### src/rtl/gray_sweep_ctrl_if.sv
// Stream and control bundle between gray_sweep_ctrl and its surrounding logic.
// master = sequencer side, slave = requester/consumer side.
interface gray_sweep_ctrl_if #(
    parameter int WIDTH = 4
);
    logic             start;
    logic [WIDTH-1:0] first_code;
    logic [WIDTH-1:0] last_code;
    logic             loop;
    logic             abort;
    logic             out_ready;
    logic             out_valid;
    logic [WIDTH-1:0] bin_out;
    logic [WIDTH-1:0] gray_out;
    logic             busy;
    logic             done;
    logic             chk_err;

    modport master (
        input  start, first_code, last_code, loop, abort, out_ready,
        output out_valid, bin_out, gray_out, busy, done, chk_err
    );

    modport slave (
        output start, first_code, last_code, loop, abort, out_ready,
        input  out_valid, bin_out, gray_out, busy, done, chk_err
    );
endinterface

### src/rtl/gray_sweep_ctrl.sv
// Sweeps a binary range (with wrap/loop) and streams registered binary/Gray pairs.
// Optional consistency checker on chk_err is built when GRAY_SWEEP_CHECK_EN is defined.
module gray_sweep_ctrl #(
    parameter int WIDTH = 4
) (
    input  logic              clk,
    input  logic              rst,
    gray_sweep_ctrl_if.master bus
);
    typedef enum logic [1:0] {S_IDLE, S_RUN, S_DONE} state_e;

    state_e           state_q, state_d;
    logic [WIDTH-1:0] first_q, first_d;
    logic [WIDTH-1:0] last_q, last_d;
    logic             loop_q, loop_d;
    logic [WIDTH-1:0] bin_q, bin_d;
    logic [WIDTH-1:0] gray_q, gray_d;
    logic             xfer;

    assign xfer = (state_q == S_RUN) && bus.out_ready;

    always_ff @(posedge clk) begin
        if (rst) begin
            state_q <= S_IDLE;
            first_q <= '0;
            last_q  <= '0;
            loop_q  <= 1'b0;
            bin_q   <= '0;
            gray_q  <= '0;
        end else begin
            state_q <= state_d;
            first_q <= first_d;
            last_q  <= last_d;
            loop_q  <= loop_d;
            bin_q   <= bin_d;
            gray_q  <= gray_d;
        end
    end

    always_comb begin
        state_d = state_q;
        first_d = first_q;
        last_d  = last_q;
        loop_d  = loop_q;
        bin_d   = bin_q;
        case (state_q)
            S_IDLE: begin
                if (bus.start) begin
                    first_d = bus.first_code;
                    last_d  = bus.last_code;
                    loop_d  = bus.loop;
                    bin_d   = bus.first_code;
                    state_d = S_RUN;
                end
            end
            S_RUN: begin
                // abort wins over a simultaneous transfer
                if (bus.abort) begin
                    state_d = S_IDLE;
                end else if (xfer) begin
                    if (bin_q == last_q) begin
                        if (loop_q) begin
                            bin_d = first_q;
                        end else begin
                            state_d = S_DONE;
                        end
                    end else begin
                        bin_d = bin_q + 1'b1;
                    end
                end
            end
            S_DONE:  state_d = S_IDLE;
            default: state_d = S_IDLE;
        endcase
    end

    // Gray is derived from the next binary value so both registers update together.
    assign gray_d = bin_d ^ (bin_d >> 1);

    assign bus.out_valid = (state_q == S_RUN);
    assign bus.busy      = (state_q != S_IDLE);
    assign bus.done      = (state_q == S_DONE);
    assign bus.bin_out   = bin_q;
    assign bus.gray_out  = gray_q;

`ifdef GRAY_SWEEP_CHECK_EN
    logic             prev_vld_q, prev_vld_d;
    logic [WIDTH-1:0] prev_gray_q, prev_gray_d;
    logic             err_q, err_d;

    always_ff @(posedge clk) begin
        if (rst) begin
            prev_vld_q  <= 1'b0;
            prev_gray_q <= '0;
            err_q       <= 1'b0;
        end else begin
            prev_vld_q  <= prev_vld_d;
            prev_gray_q <= prev_gray_d;
            err_q       <= err_d;
        end
    end

    always_comb begin
        prev_vld_d  = prev_vld_q;
        prev_gray_d = prev_gray_q;
        err_d       = err_q;
        if ((state_q == S_IDLE) && bus.start) begin
            prev_vld_d = 1'b0;
        end
        if (xfer) begin
            if (gray_q != (bin_q ^ (bin_q >> 1))) begin
                err_d = 1'b1;
            end
            if (prev_vld_q && ($countones(gray_q ^ prev_gray_q) != 1)) begin
                err_d = 1'b1;
            end
            prev_gray_d = gray_q;
            // a loop reload starts a new pass with no predecessor
            prev_vld_d  = !((bin_q == last_q) && loop_q);
        end
    end

    assign bus.chk_err = err_q;
`else
    assign bus.chk_err = 1'b0;
`endif
endmodule

### src/flat_wrapper.sv
// flat-port wrapper written by rule: the top's interface ports become plain ports
module gray_sweep_ctrl_flat 
#(
    parameter int WIDTH = 4
)
  (clk, rst, bus_start, bus_first_code, bus_last_code, bus_loop, bus_abort, bus_out_ready, bus_out_valid, bus_bin_out, bus_gray_out, bus_busy, bus_done, bus_chk_err);
  gray_sweep_ctrl_if #(.WIDTH(WIDTH)) bus_i ();
  input  logic clk;
  input  logic rst;
  input wire logic [$bits(bus_i.start)-1:0] bus_start;
  input wire logic [$bits(bus_i.first_code)-1:0] bus_first_code;
  input wire logic [$bits(bus_i.last_code)-1:0] bus_last_code;
  input wire logic [$bits(bus_i.loop)-1:0] bus_loop;
  input wire logic [$bits(bus_i.abort)-1:0] bus_abort;
  input wire logic [$bits(bus_i.out_ready)-1:0] bus_out_ready;
  output wire logic [$bits(bus_i.out_valid)-1:0] bus_out_valid;
  output wire logic [$bits(bus_i.bin_out)-1:0] bus_bin_out;
  output wire logic [$bits(bus_i.gray_out)-1:0] bus_gray_out;
  output wire logic [$bits(bus_i.busy)-1:0] bus_busy;
  output wire logic [$bits(bus_i.done)-1:0] bus_done;
  output wire logic [$bits(bus_i.chk_err)-1:0] bus_chk_err;
  assign bus_i.start = bus_start;
  assign bus_i.first_code = bus_first_code;
  assign bus_i.last_code = bus_last_code;
  assign bus_i.loop = bus_loop;
  assign bus_i.abort = bus_abort;
  assign bus_i.out_ready = bus_out_ready;
  assign bus_out_valid = bus_i.out_valid;
  assign bus_bin_out = bus_i.bin_out;
  assign bus_gray_out = bus_i.gray_out;
  assign bus_busy = bus_i.busy;
  assign bus_done = bus_i.done;
  assign bus_chk_err = bus_i.chk_err;
  gray_sweep_ctrl #(.WIDTH(WIDTH)) u_core (.clk(clk), .rst(rst), .bus(bus_i));
endmodule
### config.mk
export PLATFORM = asap7
export DESIGN_NAME = gray_sweep_ctrl_flat
export DESIGN_NICKNAME = d
export VERILOG_FILES = /design/src/rtl/gray_sweep_ctrl_if.sv /design/src/rtl/gray_sweep_ctrl.sv /design/src/flat_wrapper.sv
export SDC_FILE = /design/constraint.sdc
export NUM_CORES = 1
export LEC_CHECK = 0
export ABC_AREA = 1
export BUFFER_PORTS_ARGS = -buffer_cell BUFx4_ASAP7_75t_R
export CAP_MARGIN = 0
export CORE_ASPECT_RATIO = 1.75
export CORE_MARGIN = 1.2
export CORE_UTILIZATION = 57
export CORNER = BC
export CTS_BUF_LIST = BUFx8_ASAP7_75t_R
export CTS_CLUSTER_DIAMETER = 25
export CTS_CLUSTER_SIZE = 8
export DETAILED_ROUTE_END_ITERATION = 8
export GPL_TIMING_DRIVEN = 0
export PLACE_DENSITY = 0.82
export SLEW_MARGIN = 15
export SYNTH_ARGS = -nofsm -noshare
export SYNTH_HDL_FRONTEND = slang
export SYNTH_SLANG_ARGS = --single-unit
export TNS_END_PERCENT = 50
### constraint.sdc
# times in ps, capacitances in fF
create_clock -name clk -period 233 [get_ports clk]
set_input_delay 46.6 -clock clk [delete_from_list [all_inputs] [get_ports clk]]
set_output_delay 46.6 -clock clk [all_outputs]
set_load 1 [all_outputs]
==> results of run 1 <==
-- layout make-up --
cell class,instances,area share [%]
buffer,8,3.82
clock buffer,3,2.33
inverter,17,3.69
multi-input combinational,99,49.0
timing repair buffer,24,10.9
sequential,18,23.3
tap,52,6.74
tie,1,0.194
-- through the flow --
stage          cell area [um^2]  power, mW  utilization, %
2_1_floorplan              18.0      0.245               -
3_3_place_gp               22.0      0.271            75.3
3_5_place_dp               22.0      0.273            75.3
4_1_cts                    22.5      0.366            77.1
5_1_grt                    22.5      0.375            77.1
6_report                   22.5      0.366            77.1
-- sequential cells by signal, summed over array words and instances, names as in the netlist --
name and flops:
u_core.bus.bin_out 4, u_core.first_q 4, u_core.last_q 4, u_core.bus.gray_out 3
u_core.state_q 2, u_core.loop_q 1
-- layer usage --
layer / up-vias / part of all wire [%] / global-route usage, %
M7: - / 0 / 0
M4: 12 / 8.7 / 2.44
M1: 505 / - / -
M6: 0 / 0 / 0
M2: 638 / 31 / 11.3
M3: 54 / 57 / 15.6
M5: 0 / 2.7 / 2.00
-- layout by cell type (no fill, tap or decap) --
| cell type | count |
|---|---|
| AND3x1 | 7 |
| AOI21x1 | 7 |
| NAND2x1 | 16 |
| NAND3x1 | 1 |
| NOR2x1 | 13 |
| AO21x1 | 2 |
| NAND2x2 | 2 |
| AND5x1 | 1 |
| INVx2 | 2 |
| OAI21x1 | 12 |
| AND3x4 | 1 |
| BUFx4f | 1 |
| BUFx2 | 3 |
| BUFx8 | 3 |
| DFFHQNx1 | 18 |
| OA21x2 | 10 |
| AND2x2 | 5 |
| INVx3 | 2 |
| XNOR2x2 | 2 |
| BUFx4 | 24 |
| XNOR2x1 | 2 |
| INVx1 | 13 |
| TIELOx1 | 1 |
| XOR2x2 | 7 |
| NOR2x2 | 6 |
| BUFx6f | 3 |
| BUFx3 | 1 |
| OA211x2 | 5 |
-- cells by family after synthesis --
| kind of cell | share of synthesized area, % |
|---|---|
| simple gates | 29.1 |
| xor+xnor | 9.96 |
| buf+inv | 9.39 |
| compound gates | 22.2 |
| flops | 29.1 |
| other cells | 0.243 |
-- power by group through the flow --
stage               Combinational (mW)  Sequential (mW)  Clock (mW)
floorplan                        0.104            0.140           0
CTS                              0.132            0.138      0.0961
global route                     0.137            0.138      0.0996
finish                           0.132            0.138      0.0959
detailed placement               0.132            0.141           0
global placement                 0.130            0.141           0
-- critical path, cell delays in order, from the launching register on --
cell and delay, ps:
DFFHQNx1 49, INVx1 21, BUFx2 19, BUFx4 18
-- synthesized netlist by cell type --
library cell  number  area, um^2
DFFHQNx1          18        5.25
NAND2x1           16        1.40
INVx1             13       0.569
NOR2x1            13        1.14
OAI21x1           12        1.40
OA21x2            10        1.02
AND3x1             7       0.612
AOI21x1            7       0.816
XOR2x2             7        1.12
NOR2x2             6       0.875
AND2x2             5       0.437
OA211x2            5       0.583
BUFx2              3       0.219
BUFx6f             3       0.437
AO21x1             2       0.175
INVx2              2       0.117
INVx3              2       0.146
NAND2x2            2       0.292
XNOR2x1            2       0.350
XNOR2x2            2       0.321
AND3x4             1       0.204
AND5x1             1       0.117
BUFx3              1      0.0875
BUFx4f             1       0.117
NAND3x1            1       0.160
TIELOx1            1      0.0437
-- final timing paths --
| path | from | cells after the start | end | slack [ps] |
|---|---|---|---|---|
| worst max-delay path | u_core.bus.bin_out[3]$_SDFF_PP0_ | 3 | bus_gray_out[3] | 46 |
| worst min register to register | u_core.first_q[0]$_SDFFE_PP0P_ | 2 | u_core.first_q[0]$_SDFFE_PP0P_ | 48 |
| worst min-delay path | rst | 2 | u_core.first_q[0]$_SDFFE_PP0P_ | 23 |
| worst max register to register | u_core.bus.bin_out[2]$_SDFF_PP0_ | 7 | u_core.bus.gray_out[0]$_SDFF_PP0_ | 56 |
==> run summary, run 1 <==
- reg -> out — type of the worst setup path
- 45.9 ps — final worst-path setup slack
- 18 — flip-flop and latch count after synthesis
- 1 — Yosys warning total
- 0 — number of remaining DRC errors
- 26.2% — clock share of power
- 24.9% — Area Overhead vs Synth
- 0 — Final Setup Violations
- 44.9 ps — transition time of the tightest slew-check pin
- 186 — Nets
- 4 — maximum fanout along the worst path
- 1.64 ps — final worst clock skew
- 29.2 um^2 — Core Area
- 0.468 — last weighted congestion value of the routability-driven placer
- 5.35 GHz — max frequency
- 26 — count of cell types in the netlist
- 5.25 um^2 — FF+latch area
- 0 — max capacitance violation total
- 18.0 um^2 — cell area after synthesis
- 0 ps — Total Negative Setup Slacks
- 80.3% — portion of the clock cycle consumed by the worst path in the final layout
- 18 — number of sinks on the clock net
- false — RSZ-0062 raised after global routing
- 0.126 um^2 — mean post-synth cell area
- 5.23 mV — peak ir drop on the vdd network
- 29 um — M4 routed wirelength
- 29.1% — share of synthesized area occupied by flip-flops and latches
- 14.6 nW — Static Leakage
- 86.0% — worst relative slew slack
- 5.45 — vias per cell
- 1 — H-Tree Level Count
- 9.83 um — floorplan die height
- 61.7% — Starting Density
- 0 — count of final max-slew check failures
- 21 — iteration-0 DRC count of the detailed router
- 105 um — routed length on M2
- 219 — placed cell count
- 0 — postcts setup bufs
- in -> reg — class of the worst hold path
- 542 um — first-pass GRT wire length
- 2 — clock buffer depth
- 222 — non-filler instance count after layout
- complete, no violations — run status
- 11.0 um^2 — footprint of the multi-input gates
- 3 — number of clock buffers inserted by TritonCTS
- output pin — Crit. End Element
- 30.9% — switching power as a share of total power
- register — Startpoint Class
- 0 — hold violation count in the final report
- 186 ps — endpoint required time on the critical path
- 168 — number of inserted filler cells in the final layout
- 190 um — routed length on M3
- 26 — number of placed I/O pins
- 45.3% — fraction of final layout cells with drive strength greater than 1
- 1,209 — number of vias in the routed layout
- 6.57% — gr usage total
- 47.8 ps — post-placement setup slack
- 0 — post-CTS resize count
- 0 — overflow left after global routing
- 6.65 um — die width
- 2 — DR pass1 iterations
- 23.0 ps — WHS
- 11 — pin count of the biggest net entering global routing
- 1,269 — number of global-route vias before repair
- 16,200 nW/um^2 — P per Cell Area
- 1.50 um — Routed wire per std cell
- 65.4 um^2 — Die Footprint
- 334 um — Detailed Route WL
- 143 — instance count of the mapped netlist
- 0 — number of buffers inserted for hold repair after clock tree synthesis
- 0.113 mW — switching component of the power
- 0 — Diodes inserted
- 36.0% — fraction of power consumed by combinational cells
- 187 ps — Final min period
- 12 ps — clock transition at the registers of the reported paths
- BUFx8 — root cell of the clock tree
- 157 — nets in the synthesized netlist
- 24 — PortBufs
- 0 — number of nets with antenna violations after routing
- 0.253 mW — internal power component
- 37.7% — relative contribution of sequential cells to total power
- done — clock tree from TritonCTS
- 279 um — half-perimeter wire length after detailed placement
- 26 — number of placement rows
- 140 ps — Arr. time, crit path
- 34 ps — Worst-Skew Late Latency
Power figures use the tool's default switching activity.
==> run 2: changes to the inputs <==
--- a/config.mk
+++ b/config.mk
@@ -5,19 +5,19 @@
 export SDC_FILE = /design/constraint.sdc
 export NUM_CORES = 1
 export LEC_CHECK = 0
-export ABC_AREA = 1
+export ABC_AREA = 0
 export BUFFER_PORTS_ARGS = -buffer_cell BUFx4_ASAP7_75t_R
 export CAP_MARGIN = 0
 export CORE_ASPECT_RATIO = 1.75
 export CORE_MARGIN = 1.2
-export CORE_UTILIZATION = 57
+export CORE_UTILIZATION = 51
 export CORNER = BC
 export CTS_BUF_LIST = BUFx8_ASAP7_75t_R
 export CTS_CLUSTER_DIAMETER = 25
 export CTS_CLUSTER_SIZE = 8
 export DETAILED_ROUTE_END_ITERATION = 8
 export GPL_TIMING_DRIVEN = 0
-export PLACE_DENSITY = 0.82
+export PLACE_DENSITY = 0.79
 export SLEW_MARGIN = 15
 export SYNTH_ARGS = -nofsm -noshare
 export SYNTH_HDL_FRONTEND = slang
==> constraint.sdc (replaced) <==
# times in ps, capacitances in fF
create_clock -name clk -period 160 [get_ports clk]
set_input_delay 32 -clock clk [delete_from_list [all_inputs] [get_ports clk]]
set_output_delay 32 -clock clk [all_outputs]
set_load 1 [all_outputs]
==> run summary, run 2 <==
- u_core.bus.bin_out[0]$_SDFF_PP0_ — critical path startpoint
- 1.86 ps — final worst clock skew, +0.223 ps
- in -> reg — class of the worst hold path
- 3 — number of clock buffers inserted by TritonCTS, unchanged
- 2 — clock buffer depth, unchanged
- negative setup slack — violated checks
- 18 — number of sinks on the clock net, unchanged
- 521 um — first-pass GRT wire length, -3.9%
- 83.8% — worst relative slew slack, -2.1 points
- 8.73 um^2 — footprint of the multi-input gates, -21%
- 18 — flip-flop and latch count after synthesis, unchanged
- 0 — Diodes inserted, unchanged
- 39 ps — Largest stage delay, worst path, -10 ps
- 58.5% — fraction of final layout cells with drive strength greater than 1, +13 points
- 0.417 mW — internal power component, +65%
- 119 — instance count of the mapped netlist, -17%
- 0 — max capacitance violation total, unchanged
- 1 — Yosys warning total, unchanged
- 11 ps — clock transition at the registers of the reported paths, about the same
- 9.66 um — floorplan die height, -1.8%
- DFFHQNx1 — most used flip-flop cell after synthesis
- 6.55 um — die width, -1.5%
- 34.2% — Yosys top cell area share, +5.0 points
- rst — startpoint of the tightest hold check path
- 35 ps — Worst-Skew Late Latency, about the same
- BUFx8 — root cell of the clock tree
- BUFx6f, XNOR2x1, AND4x1, BUFx6f, AO221x1, OA222x2, XOR2x1, AND2x4 — cell breakdown of the critical path
- -36.9 ps — final worst-path setup slack, -82.8 ps
- 5.29 um^2 — FF+latch area, +0.83%
- DFFHQNx1 — cell type with the largest total area after synthesis
- 33.3% — fraction of power consumed by combinational cells, -2.7 points
- 26 — number of placement rows, unchanged
- reg -> reg — type of the worst setup path
- 34.2% — share of synthesized area occupied by flip-flops and latches, +5.0 points
- 0 — overflow left after global routing, unchanged
- 47.3% — Area Overhead vs Synth
- 0 — hold violation count in the final report, unchanged
- 63.2 um^2 — Die Footprint, -3.3%
- 0.142 mW — switching component of the power, +26%
- 1,209 — number of global-route vias before repair, -4.7%
- 225 ps — Arr. time, crit path, +84 ps
- 179 — Nets, -3.8%
- 123% — portion of the clock cycle consumed by the worst path in the final layout
- 24,700 nW/um^2 — P per Cell Area, +52%
- 11 — pin count of the biggest net entering global routing, unchanged
- 30.7% — clock share of power, +4.5 points
- 30 — count of cell types in the netlist, +15%
- 12 — Final Setup Violations, +12
- DFFHQNx1 — most numerous cell in the Yosys netlist
- 16.3 nW — Static Leakage, +11%
- 0.559 mW — total power draw, +53%
- 1,201 — number of vias in the routed layout, -0.66%
- u_core.bus.bin_out[0]$_SDFF_PP0_ — beginning of the worst register-to-register path
- 188 ps — endpoint required time on the critical path, about the same
- complete, but fails checks — run status
- DFFHQNx1 — standard cell with the maximum stage delay on the critical path
- 25.4% — switching power as a share of total power, -5.5 points
- 0 — number of buffers inserted for hold repair after clock tree synthesis, unchanged
- 142 — number of inserted filler cells in the final layout, -15%
- BUFx4 — most common cell after layout, fill and taps aside
- 8.53 mV — peak ir drop on the vdd network, +63%
- 2 — DR pass1 iterations, unchanged
- 46 — iteration-0 DRC count of the detailed router, +120%
- 0 — number of nets with antenna violations after routing, unchanged
- 0.484 — last weighted congestion value of the routability-driven placer, +3.4%
- -228 ps — Total Negative Setup Slacks, -228 ps
- 323 um — Detailed Route WL, -3.3%
- 5.56 — vias per cell, +2.1%
- DFFHQNx1, INVx1, NAND2x1, OA211x2, NOR2x1 — most frequent cells after synthesis
- 194 — placed cell count, -11%
- compound AO/OA/AOI/OAI gates — cell family with most CP delay
- 15.4 um^2 — cell area after synthesis, -15%
- 210 um — half-perimeter wire length after detailed placement, -25%
- 6.72% — gr usage total, +0.15 points
- register — Crit. End Element
- register — Startpoint Class
- 0.129 um^2 — mean post-synth cell area, +2.5%
- DFFHQNx1, NAND2x1, OA211x2, INVx1, OA31x2 — top post-synthesis cells by area
- 2 — buffering stage count on the worst path with inverters included, -1
- 26 — number of placed I/O pins, unchanged
- 28.8 um^2 — Core Area, -1.3%
- -37 ps — register-to-register setup slack, -92 ps
- 1.50 um — Routed wire per std cell, -0.61%
- 133 — nets in the synthesized netlist, -15%
- BUFx6f — most frequent CP cell
- 216 — non-filler instance count after layout, -2.7%
- BUFx4, DFFHQNx1, BUFx6f, BUFx3, INVx1 — top library cells by usage in the layout, fill and taps aside
- 51.7 ps — transition time of the tightest slew-check pin, +6.76 ps
- 0 — count of final max-slew check failures, unchanged
- true — RSZ-0062 raised after global routing
- 36.0% — relative contribution of sequential cells to total power, -1.7 points
- 0 — number of remaining DRC errors, unchanged
- 197 ps — Final min period
- 5.08 GHz — max frequency
- done — clock tree from TritonCTS
- 53.3% — Starting Density, -8.4 points
- 1 — H-Tree Level Count, unchanged
- 0% — Post-synth ARST share, unchanged
- 23 — PortBufs, -4.2%
- 8 — maximum fanout along the worst path, +4
run 2: cell count changes after synthesis, moves of 5 or more:
cell / delta
OAI21x1: -12
XOR2x2: -7
NOR2x1: -6
NOR2x2: -6
OR3x1: +5
AOI21x1: -5
AND3x1: -5
run 2: what timing repair did:
item / CTS / global route
setup buffers: 12 / 6
pin swaps: 7 / 12
gates resized for setup: 14 / 14
endpoints found under the setup margin: 11 / 17
run 2: cell type report:
cell class	instances	share of cell area (%)
multi-input combinational	74	38.6
sequential	18	23.4
timing repair buffer	41	19.6
tap	52	6.71
buffer	9	4.64
inverter	17	3.74
clock buffer	4	3.09
tie	1	0.193
run 2: cells by family after synthesis:
| kind of cell | share of synthesized area, % |
|---|---|
| compound gates | 20.2 |
| xor+xnor | 9.97 |
| buf+inv | 10.4 |
| flops | 34.2 |
| other cells | 0.285 |
| simple gates | 24.9 |
run 2: power by group through the flow:
stage	sequential (mW)	combinational (mW)	clock, mW
3_5_place_dp	0.207	0.147	0
5_1_grt	0.202	0.194	0.177
4_1_cts	0.201	0.172	0.171
2_1_floorplan	0.206	0.113	0
6_report	0.201	0.186	0.172
3_3_place_gp	0.207	0.146	0
run 2: final timing paths:
check	endpoint	cells after the start
worst max-delay path	u_core.bus.gray_out[0]$_SDFF_PP0_	8
worst min-delay path	u_core.state_q[0]$_SDFFE_PP0P_	2
worst max register to register	u_core.bus.gray_out[0]$_SDFF_PP0_	8
worst min register to register	u_core.first_q[1]$_SDFFE_PP0P_	2
run 2: layer usage:
| metal | routed length (um) | vias to the layer above | global-route usage, % |
|---|---|---|---|
| M1 | - | 470 | - |
| M2 | 104 | 637 | 12.3 |
| M3 | 175 | 76 | 15.1 |
| M4 | 26 | 18 | 2.15 |
| M5 | 16 | 0 | 2.69 |
| M6 | 0 | 0 | 0 |
| M7 | 0 | - | 0 |
run 2: through the flow:
step                setup slack, ps  cell area, um^2  hold WS, ps  util (%)
floorplan                     -42.1             15.5         39.0         -
global placement              -45.7             19.4         48.0      67.2
detailed placement            -46.7             19.4         48.4      67.2
CTS                           -36.6             21.6         19.0      74.9
global route                  -40.5             22.6         20.9      78.5
finish                        -36.9             22.6         19.2      78.5
